<file path="config.mk">
export PLATFORM = ihp-sg13g2
export DESIGN_NAME = plate_manager
export DESIGN_NICKNAME = d
export VERILOG_FILES = /design/src/rtl/plate_manager.sv
export SDC_FILE = /design/constraint.sdc
export NUM_CORES = 1
export LEC_CHECK = 0
export BUFFER_PORTS_ARGS = -buffer_cell sg13g2_buf_2
export CAP_MARGIN = 0
export CORE_MARGIN = 24
export CORE_UTILIZATION = 57
export DETAILED_ROUTE_END_ITERATION = 10
export PLACE_DENSITY_LB_ADDON = 0.15
export SYNTH_ARGS = -nofsm -noshare
export SYNTH_HDL_FRONTEND = slang
export SYNTH_SLANG_ARGS = --single-unit
</file>
<file path="constraint.sdc">
create_clock -name frame_clk -period 2.6 [get_ports frame_clk]
set_clock_uncertainty 0.15 [all_clocks]
set_input_delay 0.26 -clock frame_clk [delete_from_list [all_inputs] [get_ports frame_clk]]
set_output_delay 0.26 -clock frame_clk [all_outputs]
set_load 0.01 [all_outputs]
</file>
<file path="src/rtl/plate_manager.sv">
`default_nettype none
// +--------------------------------------------------------------------------+
// | plate_manager: pool of tracked plates with debounced E-key pickup/drop,   |
// | stove fill and vent delivery scoring.            Revision: 1.0            |
// +--------------------------------------------------------------------------+
module plate_manager #(
  parameter int         NUM_PLATES      = 4,
  parameter int         ID_W            = 3,
  parameter int         COORD_W         = 10,
  parameter int         SCORE_W         = 4,
  parameter int         DEBOUNCE_FRAMES = 3,
  parameter int         HOLD_OFFSET     = 20,
  parameter int         HOME_X          = 20,
  parameter int         HOME_Y          = 260,
  parameter int         HOME_STEP       = 24,
  parameter logic [7:0] KEY_ACT         = 8'h08
) (
  input  logic                          frame_clk,
  input  logic                          Reset,
  input  logic [7:0]                    keycode,
  input  logic                          wallFlag,
  input  logic [3:0]                    tileType,
  input  logic [1:0]                    potState,
  input  logic [1:0]                    orderType,
  input  logic [COORD_W-1:0]            penguinX,
  input  logic [COORD_W-1:0]            penguinY,
  input  logic [COORD_W-1:0]            nearestCounterX,
  input  logic [COORD_W-1:0]            nearestCounterY,
  input  logic                          nearestPlateValid,
  input  logic [ID_W-1:0]               nearestPlateId,
  output logic [NUM_PLATES*COORD_W-1:0] plateX,
  output logic [NUM_PLATES*COORD_W-1:0] plateY,
  output logic [NUM_PLATES*2-1:0]       plateState,
  output logic                          heldValid,
  output logic [ID_W-1:0]               heldId,
  output logic [SCORE_W-1:0]            score,
  output logic                          scoreStrobe,
  output logic                          missStrobe,
  output logic                          potTake
);

  localparam int         LOCK_W       = (DEBOUNCE_FRAMES < 1) ? 1 : $clog2(DEBOUNCE_FRAMES + 1);
  localparam logic [3:0] TILE_COUNTER = 4'd1;
  localparam logic [3:0] TILE_STOVE   = 4'd3;
  localparam logic [3:0] TILE_VENT    = 4'd8;

  typedef enum logic [0:0] {IDLE = 1'b0, HOLD = 1'b1} state_t;

  state_t              state, state_next;
  logic                key_prev;
  logic [LOCK_W-1:0]   lock;
  logic                key_now, act;
  logic [1:0]          held_st;
  logic                pickup, drop, fill, deliver, deliver_ok;
  logic [COORD_W-1:0]  px  [NUM_PLATES];
  logic [COORD_W-1:0]  py  [NUM_PLATES];
  logic [1:0]          pst [NUM_PLATES];
  logic [COORD_W-1:0]  follow_x, follow_y;

  assign key_now  = (keycode == KEY_ACT);
  assign act      = key_now && !key_prev && (lock == '0);
  assign follow_x = penguinX + COORD_W'(HOLD_OFFSET);
  assign follow_y = penguinY + COORD_W'(HOLD_OFFSET);

  always_comb begin
    held_st = 2'd0;
    for (int k = 0; k < NUM_PLATES; k++) begin
      if (heldId == ID_W'(k)) held_st = pst[k];
    end
  end

  always_ff @(posedge frame_clk) begin
    if (Reset) state <= IDLE;
    else       state <= state_next;
  end

  // The FSM state alone decides whether an accepted action is a pickup or a drop.
  always_comb begin
    state_next = state;
    pickup     = 1'b0;
    drop       = 1'b0;
    fill       = 1'b0;
    deliver    = 1'b0;
    deliver_ok = 1'b0;
    case (state)
      IDLE: begin
        if (act && wallFlag && nearestPlateValid && (32'(nearestPlateId) < NUM_PLATES)) begin
          pickup     = 1'b1;
          state_next = HOLD;
        end
      end
      HOLD: begin
        if (act && wallFlag) begin
          case (tileType)
            TILE_COUNTER: begin
              if (!nearestPlateValid) begin
                drop       = 1'b1;
                state_next = IDLE;
              end
            end
            TILE_STOVE: fill = (potState != 2'd0) && (held_st == 2'd0);
            TILE_VENT: begin
              deliver    = 1'b1;
              deliver_ok = (held_st != 2'd0) && (held_st == orderType);
              state_next = IDLE;
            end
            default: ;
          endcase
        end
      end
      default: state_next = IDLE;
    endcase
  end

  always_ff @(posedge frame_clk) begin
    if (Reset) begin
      key_prev    <= 1'b0;
      lock        <= '0;
      heldValid   <= 1'b0;
      heldId      <= '0;
      score       <= '0;
      scoreStrobe <= 1'b0;
      missStrobe  <= 1'b0;
      potTake     <= 1'b0;
    end else begin
      key_prev    <= key_now;
      scoreStrobe <= deliver_ok;
      missStrobe  <= deliver && !deliver_ok;
      potTake     <= fill;
      if (act)               lock <= LOCK_W'(DEBOUNCE_FRAMES);
      else if (lock != '0)   lock <= lock - LOCK_W'(1);
      if (pickup) begin
        heldValid <= 1'b1;
        heldId    <= nearestPlateId;
      end else if (drop || deliver) begin
        heldValid <= 1'b0;
      end
      if (deliver_ok && (score != '1)) score <= score + SCORE_W'(1);
    end
  end

  // Only the held plate ever changes; every other plate keeps its registers.
  always_ff @(posedge frame_clk) begin
    for (int i = 0; i < NUM_PLATES; i++) begin
      if (Reset) begin
        px[i]  <= COORD_W'(HOME_X + i * HOME_STEP);
        py[i]  <= COORD_W'(HOME_Y);
        pst[i] <= 2'd0;
      end else if ((state == HOLD) && (heldId == ID_W'(i))) begin
        if (deliver) begin
          px[i]  <= COORD_W'(HOME_X + i * HOME_STEP);
          py[i]  <= COORD_W'(HOME_Y);
          pst[i] <= 2'd0;
        end else if (drop) begin
          px[i] <= nearestCounterX;
          py[i] <= nearestCounterY;
        end else begin
          px[i] <= follow_x;
          py[i] <= follow_y;
          if (fill) pst[i] <= potState;
        end
      end
    end
  end

  for (genvar g = 0; g < NUM_PLATES; g++) begin : g_pack
    assign plateX[g*COORD_W +: COORD_W] = px[g];
    assign plateY[g*COORD_W +: COORD_W] = py[g];
    assign plateState[g*2 +: 2]         = pst[g];
  end

endmodule
`default_nettype wire

</file>
---- Yosys cells after proc, flatten, opt, wreduce, memory -nomap -nowiden ----
Memory sizes are Yosys's and may differ from the RTL's.
Index checks and enable logic that the tools add are counted.
word-level totals
  bits in registers ....................... 15
  latch bits .............................. 0
  bits in writable memories ............... 88
  ROM bits ................................ 0
  memories ................................ 3
cells by class
  add/subtract/negate cells ............... 4
  multiply operators ...................... 0
  div/mod/pow operators ................... 0
  $lt $le $gt $ge ......................... 1
  equality and inequality tests ........... 9
  shift-type cells ........................ 0
  multiplexer cells ....................... 117
  bitwise logic cells ..................... 33
  reductions and logical operators ........ 24
memory list
  memory  depth  bits a word  rd ports  clocked after Yosys merged registers in  write ports  line  text
  px      4      10           4         0                                        4            55    logic [COORD_W-1:0] px [NUM_PLATES];
  py      4      10           4         0                                        4            56    logic [COORD_W-1:0] py [NUM_PLATES];
  pst     4      2            4         0                                        4            57    logic [1:0] pst [NUM_PLATES];
operator list
  operator                                              count
  2-to-1 mux 10 bit                                     24
  2-to-1 mux 1 bit                                      77
  bitwise OR 1 bit                                      32
  2-to-1 mux 2 bit                                      14
  adder 10 x 5 -> 10 bit (second input constant)        2
  logical AND 1 bit                                     13
  nonzero test 2 bit                                    5
  equality test 8 x 4 -> 1 bit (second input constant)  1
  equality test 3 x 2 -> 1 bit (second input constant)  2
  adder 4 x 1 -> 4 bit (second input constant)          1
  equality test 4 x 1 -> 1 bit (second input constant)  1
  equality test 4 x 2 -> 1 bit (second input constant)  1
  equality test 4 bit (second input constant)           1
  zero test 2 bit                                       2
  != test 4 bit (second input constant)                 1
  case mux 1 bit (2 select lines)                       2
  equality test 3 x 1 -> 1 bit (second input constant)  1
  zero test 3 bit                                       1
  < comparator 3 bit (second input constant)            1
  equality test 2 bit                                   1
  zero test 1 bit                                       2
  subtractor 2 x 1 -> 2 bit (second input constant)     1
  logical OR 1 bit                                      1
  inverter 1 bit                                        1

---- Longest topological paths before layout ----
Gate-level depths: netlist of the first run.
  word-level depth ........................ 17
  gate-level depth with buffers ........... 10
  mapped depth without buffers ............ 6

---- Worst setup path after synthesis of the first run ----
No wires, ideal clock.
  path kind ............................... in2reg
  from .................................... in keycode[6]
  to ...................................... mem py[0][0]
  library setup time ...................... 0.129 ns
  arrival time ............................ 1.283 ns
  data required time ...................... 2.321 ns
  setup slack ............................. 1.039 ns
  stages .................................. 9
  path buffers ............................ 3
  cells stage by stage .................... nor4_2 -> nand4_1 -> buf_4 -> nor3_2 -> and2_1 -> buf_8 -> buf_8 -> a22oi_1 -> o21ai_1
RTL lines
  item             line  text
  start, declared  20    input logic [7:0] keycode,
  end, declared    56

==> impl_metrics.json, run 1 <==
{
  "cts_root_buf": "buf_4",
  "finalHoldViolations": 0,
  "initial_core_util": 0.597,
  "yosysWarningCount": 1,
  "clk_pin_slew_ps": 40,
  "clock_latency_ps": 340,
  "drc_errors": 0,
  "crit_buf_inv": 4,
  "wl_per_cell_um": 28.7,
  "violations": "fanout limit",
  "gp_congestion": 0.560,
  "clock_path_buffers": 2,
  "cpLargestDelayFamily": "simple AND/OR/NAND/NOR gates",
  "slew_headroom": 0.817,
  "critPathRequiredTime_ps": 2670,
  "synthDistinctLibCells": 34,
  "rsz0062_at_grt": "false",
  "yosysMostFrequentCell": "dfrbpq_1",
  "grt_pass1_wl_mm": 37.0,
  "first_iter_violations": 279,
  "max_freq_mhz": 408,
  "leakage_nw": 277,
  "setup_tns_ps": 0,
  "grt_pass1_vias": 5031,
  "drv_cap": 0,
  "ios": 162,
  "syn_to_final_growth_pct": 32.4,
  "crit_fanout": 7,
  "setup_violations": 0,
  "tightest_slew_ps": 458,
  "seq_area_mm2": 0.00505,
  "fillers": 646,
  "diodes": 0,
  "synth_top_area_frac": 0.553,
  "wl_mm": 24.3,
  "ys_top_cells_by_area": "dfrbpq_1 (55%), o21ai_1 (6.7%), nand2_1 (5.7%)",
  "firstDrtPassIters": 5,
  "tap_cells": 0,
  "synth_cells": 537,
  "vdd_drop_max_mv": 8.00,
  "synthFlopType": "dfrbpq_1",
  "path_cells": "dlygate4sd3_1 > buf_2 > nor4_2 > and4_1 > nand4_1 > nor2_1 > buf_1 > a22oi_1 > dlygate4sd3_1 > nand2_1",
  "power.density_mw_per_mm2": 260,
  "cp_common_cell": "dlygate4sd3_1",
  "dpl.hpwl_mm": 19.4,
  "total_power_mw": 3.14,
  "grt_overflow": 0,
  "hp-class": "input pin to flop",
  "cp.arrival_ps": 2520,
  "multiInputGateArea_mm2": 0.00361,
  "cts_tree": "done",
  "cts_sinks": 103,
  "die_area_mm2": 0.0304,
  "endpoint_kind": "flop",
  "die_h_um": 174,
  "io_buffers": 161,
  "yosys-top-cells-count": "dfrbpq_1 (103), nand2_1 (72), o21ai_1 (67)",
  "critPathKind": "input pin to flop",
  "row_count": 32,
  "seq_area_frac_synth": 0.553,
  "max_stage_delay_ps": 410,
  "avgSynthCellArea_um2": 17.0,
  "numCtsBuffers": 17,
  "fanout_violations": 1,
  "drive_gt1_frac": 0.222,
  "slowest_stage": "dlygate4sd3_1",
  "grt_antenna_before_repair": 0,
  "vias": 4947,
  "viasPerCell": 5.85,
  "layout_worst_path_cycle_share": 0.942,
  "syn_area_mm2": 0.00912,
  "layout.nets": 902,
  "grt_usage": 0.107,
  "synth_seq_cells": 103,
  "fp.coreArea_mm2": 0.0153,
  "drv_slew": 0,
  "min_period_ps": 2450,
  "fp.dieW_um": 174,
  "start_kind": "input pin",
  "drtAntennaViolNets": 0,
  "grt_max_degree": 17,
  "synth_top_area_cell": "dfrbpq_1",
  "status": "complete, but fails checks",
  "htreeDepth": 4
}
[tightest hold or removal path, cell delays in order]
cell	delay [ps]
buf_2	80
a22oi_1	60
nand2_1	40
[path summary, 6_finish.rpt]
kind | from | end | slack [ps] | depth (start not counted)
min | nearestCounterY[3] | py[2][3] | 10 | 3
max reg2reg | key_prev | py[2][0] | 380 | 7
max | keycode[5] | py[2][0] | 150 | 10
min reg2reg | py[1][6] | py[1][6] | 130 | 2
[sequential cells by signal, summed over array words and instances, names as in the netlist]
signal / count
px: 40
py: 40
pst: 8
score: 4
heldId: 3
lock: 2
heldValid: 1
key_prev: 1
missStrobe: 1
potTake: 1
scoreStrobe: 1
state: 1
[metrics by stage]
step,utilization,area (um^2),setup slack (ps),std cells,hold slack (ps)
final,0.791,12100,152,846,14.9
after global routing,0.791,12100,98.9,846,3.53
after CTS,0.790,12100,232,845,2.81
after detailed placement,0.734,11200,507,794,127
after global placement,0.734,11200,547,794,120
after floorplan,-,9860,1040,639,125
[layout by cell type, fill, tap and decap left out, drive strengths merged]
cell type	netlist	layout
a21o	5	5
inv	22	31
mux2	6	6
nand2	75	75
nand3	26	26
xor2	6	6
dlygate4sd3	0	26
o21ai	67	67
dfrbpq	103	103
nand4	7	7
and4	2	2
xnor2	8	8
nor3	11	11
and2	20	20
nand2b	16	16
or3	1	1
or4	2	2
a22oi	35	35
nand3b	1	1
nor4	7	7
nor2	19	19
a21oi	37	37
tiehi	1	103
and3	3	3
nor2b	11	11
buf	37	209
a221oi	9	9
[logic make-up (layout without fill, tap and decap cells)]
family / Yosys count / after routing / share of synthesized area
other: 1 / 103 / 0.000796
multiplexers: 6 / 6 / 0.0119
AO/OA/AOI/OAI: 153 / 153 / 0.167
buffers and inverters: 59 / 266 / 0.0501
AND/OR/NAND/NOR: 201 / 201 / 0.194
XOR/XNOR: 14 / 14 / 0.0223
flip-flops: 103 / 103 / 0.553
[final cells by class]
type	count	share of cell area
multi-input combinational	374	0.299
inverter	22	0.00992
timing repair buffer	218	0.175
sequential	103	0.418
tie	103	0.0619
clock inverter	9	0.00406
clock buffer	17	0.0325
[routing by layer]
layer   vias to the layer above  GRT usage  wire length (um)  share of wire
Metal1                     2472          -                 -              -
Metal2                     2282      0.268             12400           0.51
Metal3                      189      0.164             10700           0.44
Metal4                        4    0.00579              1150          0.047
Metal5                        -          0                 8        0.00033
[repair_timing]
| item | 4_1_cts | 5_1_grt |
|---|---|---|
| hold endpoints to repair | 39 | 1 |
| setup buffers | 0 | 0 |
| gates resized for setup | 0 | 0 |
| hold buffers | 25 | 1 |
[report_power, final]
part / internal [mW] / total (mW) / switching [mW]
Sequential: 2.10 / 2.10 / 0.000120
Combinational: 0.0644 / 0.163 / 0.0984
Clock: 0.475 / 0.883 / 0.407
Total: 2.64 / 3.14 / 0.506
No activity file was read; power rests on OpenSTA's default activity.
==> inputs of run 2 (changes only) <==
PLACE_DENSITY = 0.88   (was default)
PLACE_DENSITY_LB_ADDON = default   (was 0.15)
==> impl_metrics.json, run 2 (same netlist as run 1, synthesis figures left out) <==
{
  "status": "complete, but fails checks",
  "violations": "fanout limit",
  "holdCritStartpoint": "nearestCounterY[1]",
  "tightest_slew_ps": 409,
  "grt_overflow": 0,
  "numCtsBuffers": 17,
  "layout_common_cells": "buf_2 (162), dfrbpq_1 (103), tiehi (103)",
  "row_count": 32,
  "p_comb_frac": 0.052,
  "power.density_mw_per_mm2": 259,
  "clock_latency_ps": 340,
  "drc_errors": 0,
  "rsz0062_at_grt": "false",
  "endpoint_kind": "flop",
  "fp.dieW_um": 174,
  "cts_sinks": 103,
  "grt_pass1_vias": 5079,
  "wl_per_cell_um": 29.8,
  "fanout_violations": 1,
  "grt_max_degree": 17,
  "cts_tree": "done",
  "layout_worst_path_cycle_share": 0.828,
  "crit-reg2reg-launch": "heldId[1]",
  "drive_gt1_frac": 0.223,
  "crit_fanout": 8,
  "tap_cells": 0,
  "setup_tns_ps": 0,
  "grt_antenna_before_repair": 0,
  "reg2reg_depth": 7,
  "dpl.hpwl_mm": 20.0,
  "vdd_drop_max_mv": 5.40,
  "cts_setup_buffers": 0,
  "gp_congestion": 0.571,
  "whs_ps": 15.2,
  "drtAntennaViolNets": 0,
  "min_period_ps": 2150,
  "wl_mm": 25.2,
  "grt_pass1_wl_mm": 37.6,
  "seqPwrFrac": 0.670,
  "hold-path-endpoint": "py[3][1]",
  "drv_slew": 0,
  "viasPerCell": 5.99,
  "ios": 162,
  "grt_usage": 0.110,
  "die_area_mm2": 0.0304,
  "intPower_mw": 2.64,
  "power.share.switching": 0.158,
  "power_frac_clock": 0.278,
  "die_h_um": 174,
  "start_kind": "input pin",
  "total_power_mw": 3.13,
  "clk_pin_slew_ps": 40,
  "slew_headroom": 0.837,
  "max_freq_mhz": 464,
  "switchingPower_mw": 0.494,
  "first_iter_violations": 435,
  "cts_root_buf": "buf_4",
  "setup_violations": 0,
  "initial_core_util": 0.597,
  "reg.largest.list": "px: 40 flops, py: 40 flops, pst: 8 flops",
  "rrSetupSlack_ps": 570,
  "vias": 5072,
  "critPathRequiredTime_ps": 2670,
  "layout.nets": 903,
  "fp.coreArea_mm2": 0.0153,
  "firstDrtPassIters": 5,
  "diodes": 0,
  "clock_path_buffers": 2,
  "final_common_cell": "buf_2",
  "r2r-end": "py[0][2]",
  "hp-class": "input pin to flop",
  "finalHoldViolations": 0,
  "critPathKind": "input pin to flop",
  "drv_cap": 0,
  "io_buffers": 161,
  "htreeDepth": 4,
  "cp.arrival_ps": 2220,
  "syn_to_final_growth_pct": 32.5,
  "hold_path_depth": 3,
  "leakage_nw": 282
}
-- run 2: power groups by stage --
stage | registers (mW) | logic, mW | clock network [mW]
after floorplan | 2.12 | 0.0697 | 0
after CTS | 2.10 | 0.154 | 0.879
final | 2.10 | 0.164 | 0.869
after global routing | 2.10 | 0.179 | 0.937
after detailed placement | 2.12 | 0.136 | 0
after global placement | 2.12 | 0.132 | 0
-- run 2: worst max-delay path, cell delays in order --
cell           delay, ps
dlygate4sd3_1        360
buf_2                 90
nor4_2               260
nand4_1              180
buf_1                190
nor2_2                90
buf_1                230
a22oi_1              110
o21ai_1               50
dlygate4sd3_1        400
-- run 2: area by class of cell --
| class | count | area [um^2] |
|---|---|---|
| multi-input combinational | 374 | 3610 |
| inverter | 22 | 120 |
| fill | 624 | 3190 |
| tie | 103 | 748 |
| clock inverter | 9 | 49.0 |
| timing repair buffer | 219 | 2120 |
| clock buffer | 17 | 392 |
| sequential | 103 | 5050 |
-- run 2: worst max path at each step --
stage	startpoint	endpoint	cells after the start
floorplan	keycode[6]	py[0][0]	9
global placement	keycode[6]	px[1][6]	9
detailed placement	keycode[6]	px[1][6]	9
CTS	keycode[0]	py[3][0]	10
global route	keycode[0]	py[3][0]	10
finish	keycode[0]	py[3][0]	10
-- run 2: per-layer routing --
| metal | wire length [um] | part of all wire | GRT usage | vias up |
|---|---|---|---|---|
| Metal1 | - | - | - | 2471 |
| Metal2 | 13000 | 0.52 | 0.283 | 2342 |
| Metal3 | 10500 | 0.42 | 0.163 | 252 |
| Metal4 | 1640 | 0.065 | 0.00565 | 7 |
| Metal5 | 45 | 0.0018 | 0 | - |
-- run 2: stage by stage --
stage | setup slack [ps] | area, um^2 | std cells | utilization
5_1_grt | 320 | 12100 | 847 | 0.791
3_5_place_dp | 544 | 11200 | 795 | 0.735
6_report | 447 | 12100 | 847 | 0.791
4_1_cts | 493 | 12000 | 844 | 0.788
2_1_floorplan | 1040 | 9860 | 639 | -
3_3_place_gp | 611 | 11200 | 795 | 0.735
-- run 2: timing repair --
| action | CTS | global route |
|---|---|---|
| resized for setup | 0 | 0 |
| setup endpoints to repair | 0 | 0 |
| hold endpoints to repair | 32 | 4 |
| hold buffers | 23 | 3 |
==> inputs of run 3 (changes only) <==
CORE_UTILIZATION = 53   (was 57)
PLACE_DENSITY = 0.82   (was 0.88)
clock period = 2.11 ns   (was 2.6 ns; I/O delays follow)
==> impl_metrics.json, run 3 (same netlist as run 1, synthesis figures left out) <==
{
  "slowest_stage": "dlygate4sd3_1",
  "tightest_slew_ps": 377,
  "wl_per_cell_um": 28.3,
  "path_cells": "dlygate4sd3_1 > buf_2 > nor4_2 > buf_2 > nand4_1 > buf_1 > buf_1 > and2_1 > buf_1 > a221oi_1 > dlygate4sd3_1",
  "die_area_mm2": 0.0321,
  "start_kind": "input pin",
  "endpoint_kind": "flop",
  "pre_cts_ws_ps": 232,
  "setup_violations": 0,
  "htreeDepth": 4,
  "drv_slew": 0,
  "cp.arrival_ps": 2140,
  "dpl.hpwl_mm": 19.5,
  "cts_sinks": 103,
  "firstDrtPassIters": 4,
  "crit_buf_inv": 7,
  "layout_setup_ws_ps": 39.8,
  "leakage_nw": 360,
  "grt_antenna_before_repair": 0,
  "drive_gt1_frac": 0.223,
  "grt_usage": 0.103,
  "max_stage_delay_ps": 400,
  "ios": 162,
  "metal3_wirelength_mm": 10.8,
  "route.metal4.wl_mm": 1.23,
  "cp_common_cell": "buf_1",
  "clk_pin_slew_ps": 40,
  "syn_to_final_growth_pct": 35.7,
  "first_iter_violations": 269,
  "wl_mm": 24.6,
  "cts_tree": "done",
  "violations": "fanout limit",
  "final_util": 0.735,
  "crit_end": "py[0][2]",
  "clock_latency_ps": 330,
  "row_count": 34,
  "power.density_mw_per_mm2": 313,
  "cts_root_buf": "buf_4",
  "setup_tns_ps": 0,
  "critPathLaunch": "keycode[0]",
  "tap_cells": 0,
  "vdd_drop_max_mv": 5.67,
  "min_period_ps": 2070,
  "gp_congestion": 0.570,
  "drv_cap": 0,
  "clock_path_buffers": 2,
  "final_common_cell": "buf_2",
  "viasPerCell": 5.81,
  "status": "complete, but fails checks",
  "rrSetupSlack_ps": 140,
  "r2r-end": "px[0][1]",
  "hp-class": "input pin to flop",
  "reg.largest.list": "px: 40 flops, py: 40 flops, pst: 8 flops",
  "grt_max_degree": 17,
  "drt-metal2-wl_mm": 12.6,
  "drtAntennaViolNets": 0,
  "io_buffers": 161,
  "initial_core_util": 0.541,
  "critPathRequiredTime_ps": 2180,
  "critPathKind": "input pin to flop",
  "drc_errors": 0,
  "crit-reg2reg-launch": "heldId[1]",
  "fp.coreArea_mm2": 0.0168,
  "fp.dieW_um": 179,
  "vias": 5063,
  "cp.depth": 11,
  "reg2reg_depth": 7,
  "max_freq_mhz": 483,
  "grt_overflow": 0,
  "numCtsBuffers": 17,
  "grt_pass1_vias": 5189,
  "grt_pass1_wl_mm": 36.8,
  "diodes": 0,
  "crit_fanout": 7,
  "cpLargestDelayFamily": "buffers and inverters",
  "layout_common_cells": "buf_2 (165), dfrbpq_1 (103), tiehi (103)",
  "die_h_um": 179,
  "layout.nets": 927,
  "slew_headroom": 0.850,
  "finalHoldViolations": 0,
  "fanout_violations": 1,
  "layout_worst_path_cycle_share": 0.981
}
run 3: cell types whose count changed in the layout (fill, tap and decap cells not counted):
| cell | previous run | this run |
|---|---|---|
| and2_1 | 20 | 19 |
| and2_2 | 0 | 1 |
| buf_1 | 31 | 40 |
| buf_2 | 162 | 165 |
| dlygate4sd3_1 | 26 | 38 |
| nand2_1 | 72 | 71 |
| nand2_2 | 3 | 4 |
run 3: worst min-delay path by stage:
stage	from	to	slack, ps	cells after the start
final	Reset	pst[0][1]	30	3
after detailed placement	py[3][4]	py[3][4]	130	2
after global routing	penguinY[5]	py[1][5]	20	4
after floorplan	lock[0]	lock[0]	130	1
after CTS	keycode[5]	lock[1]	7	6
after global placement	px[1][1]	px[1][1]	120	2
run 3: area by class of cell:
class	instances	area [um^2]
flip-flops and latches	103	5050
fillers	777	4470
multi-input cells	374	3610
repair buffers	243	2410
tie cells	103	748
clock buffers	17	392
inverters	22	120
clock inverters	9	49.0
run 3: through the flow:
stage,hold WS [ps],instance area (um^2),total power [mW],std cells
3_5_place_dp,126,11300,2.78,802
3_3_place_gp,123,11300,2.78,802
4_1_cts,7.01,12300,3.88,866
6_report,28.8,12400,3.87,871
5_1_grt,18.9,12400,3.98,871
2_1_floorplan,125,9860,2.70,639
run 3: where the power goes:
| group | switching (mW) | internal, mW | total (mW) |
|---|---|---|---|
| logic | 0.126 | 0.0874 | 0.213 |
| registers | 0.000165 | 2.58 | 2.58 |
| clock network | 0.490 | 0.585 | 1.08 |
| total | 0.616 | 3.26 | 3.87 |
run 3: worst reg2reg max path, stage delays in order (launching register included):
cell and delay (ps):
dfrbpq_1 250, buf_1 140, or3_1 240, nor2_1 170
and2_2 230, buf_2 180, a21o_1 140, dlygate4sd3_1 370
run 3: timing repair:
action | in CTS | in global routing
hold endpoints to repair | 66 | 0
resized for setup | 0 | 4
setup buffers | 0 | 5
hold buffers | 38 | 0
endpoints found under the setup margin | 0 | 7
run 3: per-layer routing:
metal,GRT usage,share of wire,vias to the layer above
Metal5,0,0,-
Metal1,-,-,2512
Metal3,0.161,0.44,207
Metal4,0.00399,0.050,0
Metal2,0.257,0.51,2344
